`src/rtl/hub75_scan_driver.sv`:
```
`default_nettype none
// ============================================================================
// Module   : hub75_scan_driver
// Purpose  : HUB75 panel scan engine with BCM colour depth, blanking and a
//            double-buffered frame swap. Define HUB75_DIMMING_EN to add a
//            global brightness input that scales the DISPLAY on-time.
// Revision : 1.0 - initial release
// ============================================================================

module hub75_scan_driver #(
    parameter int NUM_COLS       = 64,
    parameter int SCAN_RATE      = 32,
    parameter int RGB_RES        = 9,
    parameter int BASE_ON_CYCLES = 8
) (
    input  logic                                        clk_in,
    input  logic                                        rst_in,
    input  logic                                        enable,
`ifdef HUB75_DIMMING_EN
    input  logic [7:0]                                  brightness,
`endif
    input  logic                                        swap_req,
    output logic                                        swap_ack,
    output logic [$clog2(SCAN_RATE)+$clog2(NUM_COLS):0] rd_addr,
    input  logic [2*RGB_RES-1:0]                        rd_data,
    output logic [$clog2(SCAN_RATE)-1:0]                hub75_addr,
    output logic [2:0]                                  hub75_rgb0,
    output logic [2:0]                                  hub75_rgb1,
    output logic                                        hub75_latch,
    output logic                                        hub75_OE,
    output logic                                        hub75_clk,
    output logic                                        frame_done,
    output logic                                        busy
);

    localparam int c_CH_BITS = RGB_RES / 3;
    localparam int c_COL_W   = $clog2(NUM_COLS);
    localparam int c_ROW_W   = $clog2(SCAN_RATE);
    localparam int c_PLANE_W = (c_CH_BITS > 1) ? $clog2(c_CH_BITS) : 1;
    localparam int c_CNT_W   = c_COL_W + 1;
    localparam int c_MAX_ON  = BASE_ON_CYCLES << (c_CH_BITS - 1);
    localparam int c_DISP_W  = $clog2(c_MAX_ON + 1);

    localparam logic [c_CNT_W-1:0]   c_LAST_SHIFT = c_CNT_W'(2 * NUM_COLS - 1);
    localparam logic [c_ROW_W-1:0]   c_LAST_ROW   = c_ROW_W'(SCAN_RATE - 1);
    localparam logic [c_PLANE_W-1:0] c_LAST_PLANE = c_PLANE_W'(c_CH_BITS - 1);
    localparam logic [c_DISP_W-1:0]  c_BASE_ON    = c_DISP_W'(BASE_ON_CYCLES);

    localparam logic [2:0] c_ST_IDLE     = 3'd0;
    localparam logic [2:0] c_ST_PREFETCH = 3'd1;
    localparam logic [2:0] c_ST_SHIFT    = 3'd2;
    localparam logic [2:0] c_ST_LATCH    = 3'd3;
    localparam logic [2:0] c_ST_DISPLAY  = 3'd4;
    localparam logic [2:0] c_ST_BLANK    = 3'd5;

    logic [2:0]           r_state;
    logic [2:0]           w_next_state;
    logic [c_ROW_W-1:0]   r_row;
    logic [c_PLANE_W-1:0] r_plane;
    logic [c_CNT_W-1:0]   r_cnt;
    logic [c_DISP_W-1:0]  r_disp;
    logic                 r_buf_sel;
    logic [c_ROW_W-1:0]   r_addr;
    logic [5:0]           r_hold;

    logic                 w_last_shift;
    logic                 w_last_plane;
    logic                 w_last_row;
    logic                 w_frame_end;
    logic                 w_drive_new;
    logic [c_COL_W-1:0]   w_col_issue;
    logic [c_DISP_W-1:0]  w_base;
    logic [c_DISP_W-1:0]  w_on;
    logic [5:0]           w_bits;

    logic [c_CH_BITS-1:0] w_up_r, w_up_g, w_up_b, w_lo_r, w_lo_g, w_lo_b;

    assign w_up_b = rd_data[0 +: c_CH_BITS];
    assign w_up_g = rd_data[c_CH_BITS +: c_CH_BITS];
    assign w_up_r = rd_data[2*c_CH_BITS +: c_CH_BITS];
    assign w_lo_b = rd_data[RGB_RES +: c_CH_BITS];
    assign w_lo_g = rd_data[RGB_RES + c_CH_BITS +: c_CH_BITS];
    assign w_lo_r = rd_data[RGB_RES + 2*c_CH_BITS +: c_CH_BITS];

    assign w_bits = {w_up_r[r_plane], w_up_g[r_plane], w_up_b[r_plane],
                     w_lo_r[r_plane], w_lo_g[r_plane], w_lo_b[r_plane]};

    assign w_last_shift = (r_cnt == c_LAST_SHIFT);
    assign w_last_plane = (r_plane == c_LAST_PLANE);
    assign w_last_row   = (r_row == c_LAST_ROW);
    assign w_frame_end  = (r_state == c_ST_BLANK) && w_last_plane && w_last_row;

    // Read data for col k arrives in even shift cycle 2k; odd cycles replay the held copy.
    assign w_drive_new = (r_state == c_ST_SHIFT) && !r_cnt[0];
    assign w_col_issue = (r_state == c_ST_SHIFT) ? r_cnt[c_CNT_W-1:1] + c_COL_W'(1) : '0;

    assign rd_addr    = {r_buf_sel, r_row, w_col_issue};
    assign hub75_addr = r_addr;
    assign {hub75_rgb0, hub75_rgb1} = w_drive_new ? w_bits : r_hold;

    assign w_base = c_BASE_ON << r_plane;

`ifdef HUB75_DIMMING_EN
    logic [7:0]          r_bright;
    logic [c_DISP_W+8:0] w_prod;
    logic [c_DISP_W+8:0] w_scaled;

    assign w_prod   = (c_DISP_W+9)'(w_base) * (c_DISP_W+9)'({1'b0, r_bright} + 9'd1);
    assign w_scaled = w_prod >> 8;
    assign w_on     = (w_scaled == '0) ? c_DISP_W'(1) : w_scaled[c_DISP_W-1:0];
`else
    assign w_on = w_base;
`endif

    always_comb begin
        w_next_state = r_state;
        hub75_OE     = 1'b1;
        hub75_latch  = 1'b0;
        hub75_clk    = 1'b0;
        busy         = (r_state != c_ST_IDLE);
        frame_done   = w_frame_end;
        swap_ack     = w_frame_end && swap_req;
        case (r_state)
            c_ST_IDLE:     if (enable) w_next_state = c_ST_PREFETCH;
            c_ST_PREFETCH: w_next_state = c_ST_SHIFT;
            c_ST_SHIFT: begin
                hub75_clk = r_cnt[0];
                if (w_last_shift) w_next_state = c_ST_LATCH;
            end
            c_ST_LATCH: begin
                hub75_latch  = 1'b1;
                w_next_state = c_ST_DISPLAY;
            end
            c_ST_DISPLAY: begin
                hub75_OE = 1'b0;
                if (r_disp == '0) w_next_state = c_ST_BLANK;
            end
            c_ST_BLANK:
                w_next_state = (w_frame_end && !enable) ? c_ST_IDLE : c_ST_PREFETCH;
            default:       w_next_state = c_ST_IDLE;
        endcase
    end

    always_ff @(posedge clk_in or posedge rst_in) begin
        if (rst_in) begin
            r_state   <= c_ST_IDLE;
            r_row     <= '0;
            r_plane   <= '0;
            r_cnt     <= '0;
            r_disp    <= '0;
            r_buf_sel <= 1'b0;
            r_addr    <= '0;
            r_hold    <= '0;
`ifdef HUB75_DIMMING_EN
            r_bright  <= '0;
`endif
        end else begin
            r_state <= w_next_state;
            case (r_state)
                c_ST_PREFETCH: begin
                    r_cnt <= '0;
`ifdef HUB75_DIMMING_EN
                    r_bright <= brightness;
`endif
                end
                c_ST_SHIFT: begin
                    r_cnt <= r_cnt + c_CNT_W'(1);
                    if (!r_cnt[0]) r_hold <= w_bits;
                    // Row address moves on entry to LATCH, while OE is still high.
                    if (w_last_shift) r_addr <= r_row;
                end
                c_ST_LATCH:   r_disp <= w_on - c_DISP_W'(1);
                c_ST_DISPLAY: if (r_disp != '0) r_disp <= r_disp - c_DISP_W'(1);
                c_ST_BLANK: begin
                    if (w_last_plane) begin
                        r_plane <= '0;
                        r_row   <= w_last_row ? '0 : r_row + c_ROW_W'(1);
                    end else begin
                        r_plane <= r_plane + c_PLANE_W'(1);
                    end
                    if (w_frame_end && swap_req) r_buf_sel <= ~r_buf_sel;
                end
                default: ;
            endcase
        end
    end

endmodule

`default_nettype wire

```
`config.mk`:
```
export PLATFORM = ihp-sg13g2
export DESIGN_NAME = hub75_scan_driver
export DESIGN_NICKNAME = d
export VERILOG_FILES = /design/src/rtl/hub75_scan_driver.sv
export SDC_FILE = /design/constraint.sdc
export NUM_CORES = 1
export LEC_CHECK = 0
export BUFFER_PORTS_ARGS = -buffer_cell sg13g2_buf_4
export CORE_ASPECT_RATIO = 0.8
export CORE_UTILIZATION = 54
export DETAILED_ROUTE_END_ITERATION = 10
export GPL_ROUTABILITY_DRIVEN = 0
export HOLD_SLACK_MARGIN = 0.03
export PLACE_DENSITY = 0.81
export SETUP_SLACK_MARGIN = 0.3
export SKIP_CTS_REPAIR_TIMING = 1
export SYNTH_ARGS = -nofsm -noshare
export SYNTH_HDL_FRONTEND = slang
export SYNTH_SLANG_ARGS = --single-unit
```
`constraint.sdc`:
```
create_clock -name clk_in -period 1.5 [get_ports clk_in]
set_input_delay 0.15 -clock clk_in [delete_from_list [all_inputs] [get_ports clk_in]]
set_output_delay 0.15 -clock clk_in [all_outputs]
set_load 0.1 [all_outputs]
```
`ihp-sg13g2_excerpts/config.mk`:
```
# Some lines of ihp-sg13g2/config.mk
# The design's config.mk overrides what is set with ?=.
export DONT_USE_CELLS += \
sg13g2_lgcp_1 \
sg13g2_sighold \
sg13g2_slgcp_1 \
sg13g2_dfrbp_2
export IO_PLACER_V ?= Metal2
export IO_PLACER_H ?= Metal3
export CORE_MARGIN ?= 17.5
export PLACE_DENSITY ?= 0.65
export MIN_ROUTING_LAYER    ?= Metal2
export MAX_ROUTING_LAYER    ?= Metal5
```
`ihp-sg13g2_excerpts/tech.lef`:
```
# Some lines of ihp-sg13g2/lef/sg13g2_tech.lef
LAYER Metal2
  TYPE ROUTING ;
  DIRECTION VERTICAL ;
  PITCH 0.48 ;
  WIDTH 0.20 ;
END Metal2
LAYER Metal3
  TYPE ROUTING ;
  DIRECTION HORIZONTAL ;
  PITCH 0.42 ;
  WIDTH 0.20 ;
END Metal3
LAYER Metal4
  TYPE ROUTING ;
  DIRECTION VERTICAL ;
  PITCH 0.48 ;
  WIDTH 0.20 ;
END Metal4
LAYER Metal5
  TYPE ROUTING ;
  DIRECTION HORIZONTAL ;
  PITCH 0.42 ;
  WIDTH 0.20 ;
END Metal5
# Some lines of ihp-sg13g2/lef/sg13g2_stdcell.lef
SITE CoreSite
  CLASS CORE ;
  SIZE 0.48 BY 3.78 ;
END CoreSite
```
`ihp-sg13g2_excerpts/setRC.tcl`:
```
# Some lines of ihp-sg13g2/setRC.tcl
# kohm/um and pF/um, for estimates until the routed wires are extracted.
set_layer_rc -layer Metal2 -resistance 2.53519E-03 -capacitance 1.69121E-04
set_layer_rc -layer Metal3 -resistance 1.54329E-03 -capacitance 1.82832E-04
set_layer_rc -layer Metal4 -resistance 6.31424E-04 -capacitance 1.66454E-04
set_layer_rc -layer Metal5 -resistance 6.84051E-04 -capacitance 8.57431E-05
set_wire_rc -signal -resistance 2.07259E-03 -capacitance 1.73072E-04
set_wire_rc -clock -resistance 2.48603E-03 -capacitance 1.44812E-04
```
`ihp-sg13g2_excerpts/cells.lib`:
```
/* Excerpt of the cell library that the flow read, with its values unchanged. It holds, for a
   selection of cell families, the type with the most instances after synthesis of run 1. Some cells
   of the worst setup path after synthesis of run 1 are included. Some of that path's arcs have
   their delay table, with only the index points near the path's slews and loads. Of an arc's
   conditions, only those that set its delay on the path are kept. Other cells, attributes and
   tables are omitted. */
/* ihp-sg13g2/lib/sg13g2_stdcell_typ_1p20V_25C.lib */
library (sg13g2_stdcell_typ_1p20V_25C) {
  delay_model : table_lookup;
  capacitive_load_unit (1,pf);
  leakage_power_unit : "1pW";
  time_unit : "1ns";
  voltage_unit : "1V";
  nom_temperature : 25;
  nom_voltage : 1.2;
  operating_conditions (sg13g2_stdcell_typ_1p20V_25C) {
    process : 1;
    temperature : 25;
    voltage : 1.2;
  }
  lu_table_template (TIMING_DELAY_7x7ds1) {
    variable_1 : input_net_transition;
    variable_2 : total_output_net_capacitance;
  }
  cell (sg13g2_a21oi_1) {
    area : 9.072;
    cell_leakage_power : 114.477;
    pin (Y) {
      direction : "output";
      function : "!((A1*A2)+B1)";
      timing () {
        related_pin : "B1";
        timing_sense : negative_unate;
        timing_type : combinational;
        when : "(A1 * !A2)";
        cell_rise (TIMING_DELAY_7x7ds1) {
          index_1 ("0.0186, 0.0966, 0.174");
          index_2 ("0.0648, 0.108, 0.18");
          values ( \
            "0.41776, 0.667508, 1.08338", \
            "0.453705, 0.703854, 1.11994", \
            "0.488213, 0.738568, 1.15557" \
          );
        }
      }
    }
    pin (A1) {
      direction : "input";
      capacitance : 0.00301392;
    }
    pin (A2) {
      direction : "input";
      capacitance : 0.00304949;
    }
    pin (B1) {
      direction : "input";
      capacitance : 0.00287829;
    }
  }
  cell (sg13g2_buf_1) {
    area : 7.2576;
    pin (X) {
      direction : "output";
      function : "A";
      timing () {
        related_pin : "A";
        timing_sense : positive_unate;
        timing_type : combinational;
        cell_rise (TIMING_DELAY_7x7ds1) {
          index_1 ("0.174, 0.3294, 0.6408");
          index_2 ("0.001, 0.0234, 0.039, 0.0648");
          values ( \
            "0.103788, 0.170779, 0.214343, 0.286279", \
            "0.132908, 0.202704, 0.246186, 0.317797", \
            "0.172056, 0.249008, 0.292117, 0.363637" \
          );
        }
      }
    }
    pin (A) {
      direction : "input";
      capacitance : 0.00226339;
    }
  }
  cell (sg13g2_dfrbpq_1) {
    area : 48.9888;
    cell_leakage_power : 510.516;
    pin (Q) {
      direction : "output";
      function : "IQ";
      timing () {
        related_pin : "CLK";
        timing_sense : non_unate;
        timing_type : rising_edge;
        cell_fall (TIMING_DELAY_7x7ds1) {
          index_1 ("0.0186, 0.0966, 0.174");
          index_2 ("0.001, 0.0234");
          values ( \
            "0.154285, 0.209118", \
            "0.191894, 0.246853", \
            "0.217177, 0.272107" \
          );
        }
      }
    }
    pin (CLK) {
      direction : "input";
      capacitance : 0.00276968;
    }
    pin (D) {
      direction : "input";
      capacitance : 0.00141962;
    }
    pin (RESET_B) {
      direction : "input";
      capacitance : 0.00508666;
    }
    ff (IQ,IQN) {
      clear : "RESET_B'";
      clocked_on : "CLK";
      next_state : "D";
    }
  }
  cell (sg13g2_nand2b_1) {
    area : 9.072;
    pin (Y) {
      direction : "output";
      function : "!(!A_N*B)";
      timing () {
        related_pin : "A_N";
        timing_sense : positive_unate;
        timing_type : combinational;
        cell_fall (TIMING_DELAY_7x7ds1) {
          index_1 ("0.0186, 0.0966");
          index_2 ("0.001, 0.0234");
          values ( \
            "0.0626503, 0.158686", \
            "0.0948581, 0.191487" \
          );
        }
      }
    }
    pin (A_N) {
      direction : "input";
      capacitance : 0.00224218;
    }
    pin (B) {
      direction : "input";
      capacitance : 0.00302537;
    }
  }
  cell (sg13g2_nor2_1) {
    area : 7.2576;
    cell_leakage_power : 82.9235;
    pin (Y) {
      direction : "output";
      function : "!(A+B)";
      timing () {
        related_pin : "B";
        timing_sense : negative_unate;
        timing_type : combinational;
        cell_fall (TIMING_DELAY_7x7ds1) {
          index_1 ("0.0186, 0.0966, 0.174, 0.3294");
          index_2 ("0.001, 0.0234");
          values ( \
            "0.0219387, 0.0737406", \
            "0.0431965, 0.119781", \
            "0.0545436, 0.154157", \
            "0.0688692, 0.205559" \
          );
        }
      }
    }
    pin (A) {
      direction : "input";
      capacitance : 0.00304068;
    }
    pin (B) {
      direction : "input";
      capacitance : 0.00291906;
    }
  }
  cell (sg13g2_nor3_1) {
    area : 9.072;
    pin (Y) {
      direction : "output";
      function : "!(A+B+C)";
      timing () {
        related_pin : "C";
        timing_sense : negative_unate;
        timing_type : combinational;
        cell_rise (TIMING_DELAY_7x7ds1) {
          index_1 ("0.0186, 0.0966");
          index_2 ("0.001, 0.0234");
          values ( \
            "0.05497, 0.255903", \
            "0.079928, 0.28532" \
          );
        }
      }
    }
    pin (A) {
      direction : "input";
      capacitance : 0.00301098;
    }
    pin (B) {
      direction : "input";
      capacitance : 0.00302226;
    }
    pin (C) {
      direction : "input";
      capacitance : 0.00289876;
    }
  }
  cell (sg13g2_o21ai_1) {
    area : 9.072;
    cell_leakage_power : 126.64;
    pin (Y) {
      direction : "output";
      function : "!((A1+A2)*B1)";
    }
    pin (A1) {
      direction : "input";
      capacitance : 0.00337155;
    }
    pin (A2) {
      direction : "input";
      capacitance : 0.0033406;
    }
    pin (B1) {
      direction : "input";
      capacitance : 0.00320963;
    }
  }
}
```
### Word level (Yosys, flattened, before mapping)

Cells that the tools add are included.

| cells by class | value |
|---|---|
| add/sub/neg operators | 6 |
| magnitude comparators | 1 |
| equal/unequal tests | 12 |
| shifts and indexed selects | 1 |
| multiplexer cells | 27 |
| bitwise gates (word level) | 2 |
| reduce and logical (&&, ||, !) cells | 19 |

Operator list:

| operator | count |
|---|---|
| two-way mux 6 bit | 3 |
| one-hot mux 3 bit (6 select lines) | 1 |
| one-hot mux 7 bit (2 select lines) | 1 |
| binary-select mux 1 bit (select 2 bit) | 6 |
| one-hot mux 6 bit (2 select lines) | 1 |
| subtractor 6 x 1 -> 6 bit, second input constant | 2 |
| two-way mux 1 bit | 10 |
| AND reduction 2 bit | 5 |
| two-way mux 3 bit | 3 |
| != test 2 bit, second input constant | 4 |
| adder 7 x 1 -> 7 bit, second input constant | 1 |
| == test 7 bit, second input constant | 1 |
| adder 6 x 1 -> 6 bit, second input constant | 1 |
| == test 3 x 2 -> 1 bit, second input constant | 2 |
| == test 3 bit, second input constant | 2 |
| zero test 6 bit | 1 |
| nonzero test 6 bit | 1 |
| left shift 4 x 2 -> 6 bit, first input constant | 1 |
| adder 5 x 1 -> 5 bit, second input constant | 1 |
| == test 5 bit, second input constant | 1 |
| logical AND 1 bit | 5 |
| two-way mux 5 bit | 1 |
| nonzero test 2 bit | 2 |
| == test 3 x 1 -> 1 bit, second input constant | 1 |
| other kinds (9) | 11 |

| word-level totals | value |
|---|---|
| flip-flop bits (word level) | 35 |
| input bits | 22 |
| output and inout port bits | 29 |

### Depth between registers and ports, before layout

Gate-level depths: netlist of run 1.

| depth | value |
|---|---|
| word-level depth | 6 |
| gate-level depth with buffers | 6 |

### Least setup slack after synthesis of run 1

No wires, ideal clock.

| timing | value |
|---|---|
| path type | register to register |
| start | reg r_state[2] |
| end | reg r_hold[0] |
| arrival | 1.318 ns |
| setup slack | -0.149 ns |
| stages on the path, launching flop included | 6 |
| clock period less this slack | 1.649 ns |
| cells stage by stage | dfrbpq_1 nand2b_1 nor3_1 buf_1 nor2_1 a21oi_1 |

| between the ends | value |
|---|---|
| longest elaborated chain between the ends | 2 |

RTL lines:

| element | RTL line | RTL |
|---|---|---|
| start: declaration | 56 | `logic [2:0] r_state;` |
| start signal: assignment | 146 | `r_state <= c_ST_IDLE;` |
| start signal: assignment | 158 | `r_state <= w_next_state;` |
| == test 3 x 2 -> 1 bit | 159 | `case (r_state)` |
| AND reduction 2 bit (no line) | n/a |  |
| end signal: assignment | 168 | `if (!r_cnt[0]) r_hold <= w_bits;` |
| end: declaration | 64 | `logic [5:0] r_hold;` |

Every way passes these cells.
A chain may end at the register's enable or synchronous reset.

### Worst setup path after layout of run 1

| timing | value |
|---|---|
| start | reg r_plane[0] |
| end | out swap_ack |

| between the ends | value |
|---|---|
| longest elaborated chain between the ends | 4 |

RTL lines:

| element | RTL line | RTL |
|---|---|---|
| start: declaration | 59 | `logic [c_PLANE_W-1:0] r_plane;` |
| start signal: assignment | 179 | `r_plane <= r_plane + c_PLANE_W'(1);` |
| == test 2 bit | 89 | `assign w_last_plane = (r_plane == c_LAST_PLANE);` |
| logical AND 1 bit (2 in a row) | 91 | `assign w_frame_end = (r_state == c_ST_BLANK) && w_last_plane && w_last_row;` |
| logical AND 1 bit | 122 | `swap_ack = w_frame_end && swap_req;` |
| end: declaration | 23 | `output logic swap_ack,` |

Every way passes these cells.

### Cells and area after synthesis of run 1, for the excerpt's cell types

Cells by type:

| cell type | count | area of all instances (µm²) |
|---|---|---|
| dfrbpq_1 | 35 | 1714.6 |
| nor2_1 | 26 | 188.7 |
| a21oi_1 | 16 | 145.2 |
| o21ai_1 | 15 | 136.1 |
| nor3_1 | 11 | 99.8 |
| buf_1 | 7 | 50.8 |
| nand2b_1 | 6 | 54.4 |
| other types (23) | 98 | 1124.6 |
| all cells | 214 | 3514.2 |

### Worst setup path after synthesis of run 1, arc by arc

No wires, ideal clock.

| launch | value |
|---|---|
| path type | register to register |
| launch clock arrival | 0.0000 ns |

Arc by arc:

| cell type | arc | transitions | input transition (ns) | output load (pF) | arc delay (ns) |
|---|---|---|---|---|---|
| dfrbpq_1 | CLK to Q | rise to fall | 0.0000 | 0.0102 | 0.1679 |
| nand2b_1 | A_N to Y | fall to fall | 0.0409 | 0.0086 | 0.1044 |
| nor3_1 | C to Y | fall to rise | 0.0665 | 0.0113 | 0.1637 |
| buf_1 | A to X | rise to rise | 0.1815 | 0.0294 | 0.1889 |
| nor2_1 | B to Y | rise to fall | 0.1286 | 0.0028 | 0.0548 |
| a21oi_1 | B1 to Y | fall to rise | 0.0367 | 0.1014 | 0.6378 |

| at the end point | value |
|---|---|
| arrival | 1.3176 ns |
| required time | 1.1689 ns |
| setup slack | -0.1487 ns |

==> impl_metrics.yaml, run 1 <==
setup_path:
  arrival_ps: 1200
  slowest_delay_ps: 280
  cp_max_fo: 5
  cp-start-kind: "flip-flop"
  reg2reg_depth: 5
  timing.rr.end: "r_buf_sel$_DFFE_PP0P_"
  cp-startpoint: "r_plane[0]$_DFFE_PP0P_"
  critPathSlowestCell: "and4_2"
  endpoint_kind: "primary output"
  worstSetupPathType: "reg -> out"
  r2r_start: "r_plane[0]$_DFFE_PP0P_"
  reg2reg_slack_ps: 330
  crit_chain: "nand2b_2 -> nor4_2 -> and4_2 -> buf_16"
  critPathRequiredTime_ps: 1350
logic_synthesis:
  syn_area_per_cell_um2: 16.42
  ys_warn_count: 1
  synth_seq_area_share_pct: 48.79
  synthCells: 214
  synthesis.nets: 236
  synth-seq-cells: 35
  ys_types: 30
  synth_area_um2: 3514
timing:
  min_period_ps: 1349
  post-route-period-util_pct: 89.96
  max_freq_mhz: 741.0
  slew_headroom_pct: 86.23
  finalClockSkew_ps: 6.043
  tightest_slew_ps: 345.3
  layout_setup_ws_ps: 150.6
  rsz0062_at_grt: "true"
  setup-violations-final: 0
  tns_ps: 0
  hold_violations: 0
  drv_slew: 0
  hold_ws_ps: 179.2
  drv_fanout: 0
pwr:
  p_leak_uw: 0.1129
  peakVddDrop_mv: 5.709
  powerDensity_nw_per_um2: 366.1
cts:
  clockRootBuffer: "buf_4"
  clockBufferDepth: 2
  cts_made_buffers: 9
  cts_tree: "built"
  clk_latency_ps: 220
  cts_sinks: 35
  cts-htree-levels: 3
  path_clk_slew_ps: 40
die:
  die_y_um: 107.2
  placementRows: 18
  core_um2: 6107
  taps: 0
  die_x_um: 125.2
  ioPinCount: 51
  dieArea_um2: 13420
  initial_core_util_pct: 57.55
hold_path:
  min_path_cells: 3
  hp-class: "in -> reg"
  holdCritStartpoint: "rd_data[10]"
  hold_end: "r_hold[0]$_DFFE_PP0P_"
drt:
  routedWlPerCell_um: 24.42
  wirelength_mm: 7.740
  drc: 0
  viasPerCell: 5.946
  dr.pass1.iters: 4
  drt_iter0_markers: 118
  via_count: 1885
  ant_nets: 0
grt:
  grt_pass1_vias: 1751
  grt_max_degree: 9
  grt_usage_pct: 7.586
  grt_pass1_wl_mm: 10.97
  antenna_found_initial: 0
  grt_overflow_total: 0
job:
  max-cap-violations: 0
placement:
  place_area_um2: 4306
  place_inst: 271
  io_buffers: 50
  hpwl_mm: 5.387
  dp_slack_ps: 277.9
status:
  status: "completed"
final_layout:
  fin_nets: 334
  final_cell_count_no_fill: 317
  design_area_um2: 5000
  syn_to_final_growth_pct: 42.28
  nFillCells: 248
  drive_above_1_share_pct: 33.75
  diodes: 0
cells by family after synthesis:
logic type,share of synthesized area (%)
xor+xnor,5.783
simple gates,21.63
flops,48.79
compound gates,12.80
mux,5.679
buf+inv,5.318
power by group:
part           switching [µW]  internal (µW)
logic                    55.5           50.7
registers                1.66           1250
clock network             226            245
total                     284           1550
critical path: cells and delay by family (launching register included):
family	cells	cell delay [ps]
DFF	1	200
buffers and inverters	1	110
and+or+nand+nor	3	660
cells in the final DEF, fill, tap and decap left out, drive strengths merged:
cell / synthesis / final
nor2: 27 / 27
xnor2: 8 / 8
o21ai: 15 / 15
a21o: 3 / 3
nand2b: 6 / 6
nor4: 8 / 8
xor2: 6 / 6
and2: 2 / 2
mux2: 11 / 11
a21oi: 16 / 16
nand3: 4 / 4
a22oi: 8 / 8
nand4: 5 / 5
nor2b: 2 / 2
and4: 1 / 1
or4: 1 / 1
buf: 11 / 109
inv: 12 / 17
nand2: 15 / 15
or2: 2 / 2
nand3b: 1 / 1
a221oi: 3 / 3
dfrbpq: 35 / 35
nor3: 11 / 11
and3: 1 / 1
worst max path at each step:
stage | endpoint | cells past startpoint
after floorplan | hub75_clk | 4
after global placement | hub75_rgb1[1] | 6
after detailed placement | swap_ack | 4
after CTS | swap_ack | 4
after global routing | swap_ack | 4
final | swap_ack | 4
cell type report:
cell class	instances	area (µm²)	share of cell area (%)
clock inverter	5	27.22	0.5443
sequential	35	1735	34.69
inverter	12	70.76	1.415
clock buffer	11	145.2	2.903
multi-input combinational	156	1706	34.11
timing repair buffer	98	1317	26.34
sequential cells by signal, summed over array words and instances (netlist names):
signal / count
hub75_addr: 5
r_buf_sel: 1
r_cnt: 7
r_disp: 6
r_hold: 6
r_plane: 2
r_row: 5
r_state: 3
metal layers:
layer	global-route usage, %	routed length (µm)
Metal5	0	0
Metal3	12.16	3451
Metal4	0	299
Metal2	19.23	3990
stage by stage:
| step | power [µW] | util [%] |
|---|---|---|
| 2_1_floorplan | 1316 | - |
| 3_3_place_gp | 1363 | 70.50 |
| 3_5_place_dp | 1365 | 70.50 |
| 4_1_cts | 1828 | 73.32 |
| 5_1_grt | 1885 | 81.88 |
| 6_report | 1831 | 81.88 |
cell usage after synthesis (all sizes together):
library cell / instances / area (µm²)
xor2: 6 / 87.09
nor2b: 2 / 18.14
and3: 1 / 12.70
buf: 11 / 121.6
or2: 2 / 18.14
nand3b: 1 / 12.70
nor2: 27 / 199.6
and2: 2 / 18.14
mux2: 11 / 199.6
o21ai: 15 / 136.1
nor3: 11 / 99.79
a21oi: 16 / 145.2
a22oi: 8 / 86.79
xnor2: 8 / 116.1
nand4: 5 / 54.43
dfrbpq: 35 / 1715
a21o: 3 / 38.10
nand2: 15 / 108.9
and4: 1 / 14.52
nor4: 8 / 97.98
inv: 12 / 65.32
nand3: 4 / 36.29
nand2b: 6 / 54.43
a221oi: 3 / 43.55
or4: 1 / 14.52
Note: power is estimated with default switching activity, not from simulation.
==> inputs of run 2 (changes only) <==
Settings changed: SETUP_SLACK_MARGIN 0.3 to unset.
==> run 2 against run 1 <==
  * Design area is 11% lower
  * Critical endpoint is now hub75_rgb1[1]
  * Flip-flop and latch count stayed put
  * Fmax is 2.3% lower
==> impl_metrics.yaml, run 2 (synthesis results as in run 1) <==
status:
  status: "completed"
final_layout:
  utilization_pct: 73.17
  largest_register_ff_count: 7
  top_register: "r_cnt"
  design_area_um2: 4469
  layout_commonest_cell: "buf_4"
  top_regs: "r_cnt x7, r_disp x6, r_hold x6"
  nFillCells: 293
  final_cell_mix: "buf_4, dfrbpq_1, nor2_1"
  syn_to_final_growth_pct: 27.16
  drive_above_1_share_pct: 24.22
  diodes: 0
  fin_nets: 308
drt:
  dr.pass1.iters: 4
  wirelength_mm: 6.814
  drt_iter0_markers: 85
  via_count: 1698
  ant_nets: 0
  drc: 0
  wl_metal2_mm: 3.513
  routedWlPerCell_um: 23.58
  metal3RoutedLength_mm: 3.157
  highest_layer: "Metal4"
  wl_metal4_um: 143
  viasPerCell: 5.875
die:
  placementRows: 18
  dieArea_um2: 13420
  core_um2: 6107
  die_y_um: 107.2
  die_x_um: 125.2
  ioPinCount: 51
  taps: 0
  initial_core_util_pct: 57.55
setup_path:
  cp_max_fo: 8
  arrival_ps: 1230
  worstSetupPathType: "reg -> out"
  cp-start-kind: "flip-flop"
  crit_chain: "nand2b_2 -> nor3_2 -> buf_2 -> buf_1 -> a21oi_1 -> buf_4"
  endpoint_kind: "primary output"
  critPathRequiredTime_ps: 1350
  path_buf_inv: 3
  path_delay_family: "buffers and inverters"
  critPathSlowestCell: "dfrbpq_1"
  slowest_delay_ps: 270
cts:
  clockRootBuffer: "buf_4"
  cts-htree-levels: 3
  cts_tree: "built"
  cts_made_buffers: 9
  path_clk_slew_ps: 40
  cts_sinks: 35
  clockBufferDepth: 2
  clk_latency_ps: 220
job:
  max-cap-violations: 0
hold_path:
  hp-class: "in -> reg"
timing:
  drv_slew: 0
  post-route-period-util_pct: 92.08
  tightest_slew_ps: 294.5
  finalClockSkew_ps: 4.923
  slew_headroom_pct: 88.26
  min_period_ps: 1381
  setup-violations-final: 0
  rsz0062_at_grt: "false"
  max_freq_mhz: 724.0
  drv_fanout: 0
  hold_violations: 0
  layout_setup_ws_ps: 118.9
placement:
  hpwl_mm: 5.195
  dp_slack_ps: 241.9
  io_buffers: 50
  place_area_um2: 4253
grt:
  grt_pass1_wl_mm: 10.70
  grt_usage_pct: 7.337
  grt_pass1_vias: 1740
  grt_max_degree: 9
  antenna_found_initial: 0
  grt_overflow_total: 0
pwr:
  peakVddDrop_mv: 2.141
  p_leak_uw: 0.1299
  powerDensity_nw_per_um2: 401.4
## run 2: through the flow
stage	instances	power [µW]	hold WS, ps	TNS (ps)
floorplan	214	1313	253.8	-644.8
global placement	271	1360	272.2	0
detailed placement	271	1361	277.5	0
CTS	285	1804	166.2	-4.299
global route	289	1847	157.1	0
finish	289	1794	172.2	0
## run 2: path summary, 6_finish.rpt
check                                  startpoint                        end  cells after the start  slack [ps]
setup / recovery           r_state[1]$_DFFE_PP0P_              hub75_rgb1[1]                      6         120
max in group asynchronous                  rst_in       r_cnt[1]$_DFFE_PP0P_                      3         960
setup reg to reg             r_cnt[2]$_DFFE_PP0P_  hub75_addr[2]$_DFFE_PP0P_                      5         320
hold reg to reg             r_buf_sel$_DFFE_PP0P_      r_buf_sel$_DFFE_PP0P_                      1         280
hold / removal                           swap_req      r_buf_sel$_DFFE_PP0P_                      3         170
min in group asynchronous                  rst_in       r_cnt[0]$_DFFE_PP0P_                      2         230
## run 2: final cells by class
type / count / area (µm²) / area share, %
flip-flops and latches: 35 / 1715 / 38.37
repair buffers: 72 / 889.1 / 19.89
clock buffers: 9 / 130.6 / 2.923
multi-input cells: 156 / 1642 / 36.74
clock inverters: 5 / 27.22 / 0.6090
inverters: 12 / 65.32 / 1.462
## run 2: routing by layer
metal,vias up,track usage [%]
Metal1,926,-
Metal2,747,18.30
Metal3,25,11.98
Metal4,0,0
Metal5,-,0
## run 2: power breakdown
| part | internal (µW) | switching [µW] |
|---|---|---|
| registers | 1250 | 1.61 |
| logic | 42.2 | 51.5 |
| clock network | 229 | 219 |
## run 2: worst reg2reg max path: stages, from the launching register on
cell and delay (ps):
dfrbpq_1 260, nand3_1 220, nor2_2 140, nand4_1 130, buf_1 160, mux2_1 160
==> inputs of run 3 (changes only) <==
Settings changed: MAX_ROUTING_LAYER set to Metal4.
==> run 3 against run 2 <==
  * Critical path depth decreased by 2
  * Register-to-register slack is essentially flat
  * Critical endpoint is now swap_ack
  * Final cell count decreased by 0.35%
  * Largest cell class unchanged
==> impl_metrics.yaml, run 3 (synthesis results as in run 1) <==
grt:
  grt_pass1_vias: 1760
  grt_busiest_layer: "Metal2"
  grt_pass1_wl_mm: 10.67
  grt_overflow_total: 0
  grt_usage_pct: 10.25
  grt_use_metal2_pct: 18.00
  gr-usage-metal3_pct: 11.98
  grt_max_degree: 9
  antenna_found_initial: 0
  grt_util_metal4_pct: 0.07468
cts:
  cts-htree-levels: 3
  clockRootBuffer: "buf_4"
  cts_made_buffers: 9
  path_clk_slew_ps: 40
  cts_tree: "built"
  clockBufferDepth: 2
  clk_latency_ps: 220
  cts_sinks: 35
setup_path:
  cp_max_fo: 5
  arrival_ps: 1250
  slowest_delay_ps: 250
  critPathRequiredTime_ps: 1350
  worstSetupPathType: "reg -> out"
  critPathSlowestCell: "and4_2"
  cp-start-kind: "flip-flop"
  crit_chain: "nand2b_1 -> nor4_2 -> and4_2 -> buf_4"
  endpoint_kind: "primary output"
final_layout:
  diodes: 0
  nFillCells: 292
  largest_register_ff_count: 7
  layout_commonest_cell: "buf_4"
  final_cell_mix: "buf_4, dfrbpq_1, nor2_1"
  design_area_um2: 4462
  final-seq-area_um2: 1715
  syn_to_final_growth_pct: 26.95
  fin_nets: 307
  utilization_pct: 73.05
  top_regs: "r_cnt x7, r_disp x6, r_hold x6"
  top_register: "r_cnt"
  drive_above_1_share_pct: 24.31
  multi_input_area_um2: 1642
drt:
  drt_iter0_markers: 98
  routedWlPerCell_um: 23.61
  viasPerCell: 5.875
  ant_nets: 0
  via_count: 1692
  dr.pass1.iters: 4
  wirelength_mm: 6.800
  drc: 0
placement:
  hpwl_mm: 5.195
  dp_slack_ps: 241.9
  io_buffers: 50
  place_area_um2: 4253
die:
  die_x_um: 125.2
  dieArea_um2: 13420
  ioPinCount: 51
  taps: 0
  placementRows: 18
  initial_core_util_pct: 57.55
  die_y_um: 107.2
  core_um2: 6107
timing:
  hold_violations: 0
  drv_slew: 0
  slew_headroom_pct: 88.01
  rsz0062_at_grt: "false"
  layout_setup_ws_ps: 104.5
  min_period_ps: 1395
  drv_fanout: 0
  hold_ws_ps: 171.3
  finalClockSkew_ps: 6.137
  post-route-period-util_pct: 93.03
  tightest_slew_ps: 300.6
  setup-violations-final: 0
  max_freq_mhz: 716.6
pwr:
  p_leak_uw: 0.1306
  p_seq_share_pct: 69.8
  power_uw: 1794
  powerDensity_nw_per_um2: 402.1
  peakVddDrop_mv: 2.163
  p_sw_share_pct: 15.16
  clkPwrFrac_pct: 25.0
  p_sw_uw: 272.0
  combPwrFrac_pct: 5.2
  p_int_uw: 1522
hold_path:
  hp-class: "in -> reg"
job:
  max-cap-violations: 0
status:
  status: "completed"
-- run 3: area by class of cell --
| class | count | share of cell area [%] |
|---|---|---|
| flip-flops and latches | 35 | 38.43 |
| multi-input cells | 156 | 36.80 |
| repair buffers | 71 | 19.76 |
| clock buffers | 9 | 2.928 |
| inverters | 12 | 1.464 |
| clock inverters | 5 | 0.6100 |
-- run 3: critical path: cells and delay by family (launching register included) --
kind,cells,cell delay (ps)
buffers and inverters,1,170
flip-flops,1,210
AND/OR/NAND/NOR,3,640
-- run 3: final timing paths --
check | from | endpoint | slack, ps | cells after the start
min in group asynchronous | rst_in | r_cnt[0]$_DFFE_PP0P_ | 230 | 2
hold / removal | swap_req | r_buf_sel$_DFFE_PP0P_ | 170 | 3
hold reg to reg | r_buf_sel$_DFFE_PP0P_ | r_buf_sel$_DFFE_PP0P_ | 280 | 1
setup reg to reg | r_cnt[2]$_DFFE_PP0P_ | hub75_addr[2]$_DFFE_PP0P_ | 320 | 5
setup / recovery | r_plane[0]$_DFFE_PP0P_ | swap_ack | 100 | 4
max in group asynchronous | rst_in | r_cnt[1]$_DFFE_PP0P_ | 960 | 3
-- run 3: power groups by stage --
stage	combinational (µW)	sequential [µW]	clock [µW]
floorplan	46.8	1270	0
global placement	93.9	1270	0
detailed placement	94.4	1270	0
CTS	94.6	1250	458
global route	99.2	1250	494
finish	94.0	1250	448
-- run 3: layer usage --
layer | wire (µm) | part of all wire, %
Metal5 | 0 | 0
Metal4 | 116 | 1.7
Metal3 | 3162 | 47
Metal2 | 3521 | 52
-- run 3: stage by stage --
step                      cells  setup TNS, ps
after floorplan             214         -644.8
after global placement      271              0
after detailed placement    271              0
after CTS                   285         -4.299
after global routing        288              0
final                       288              0
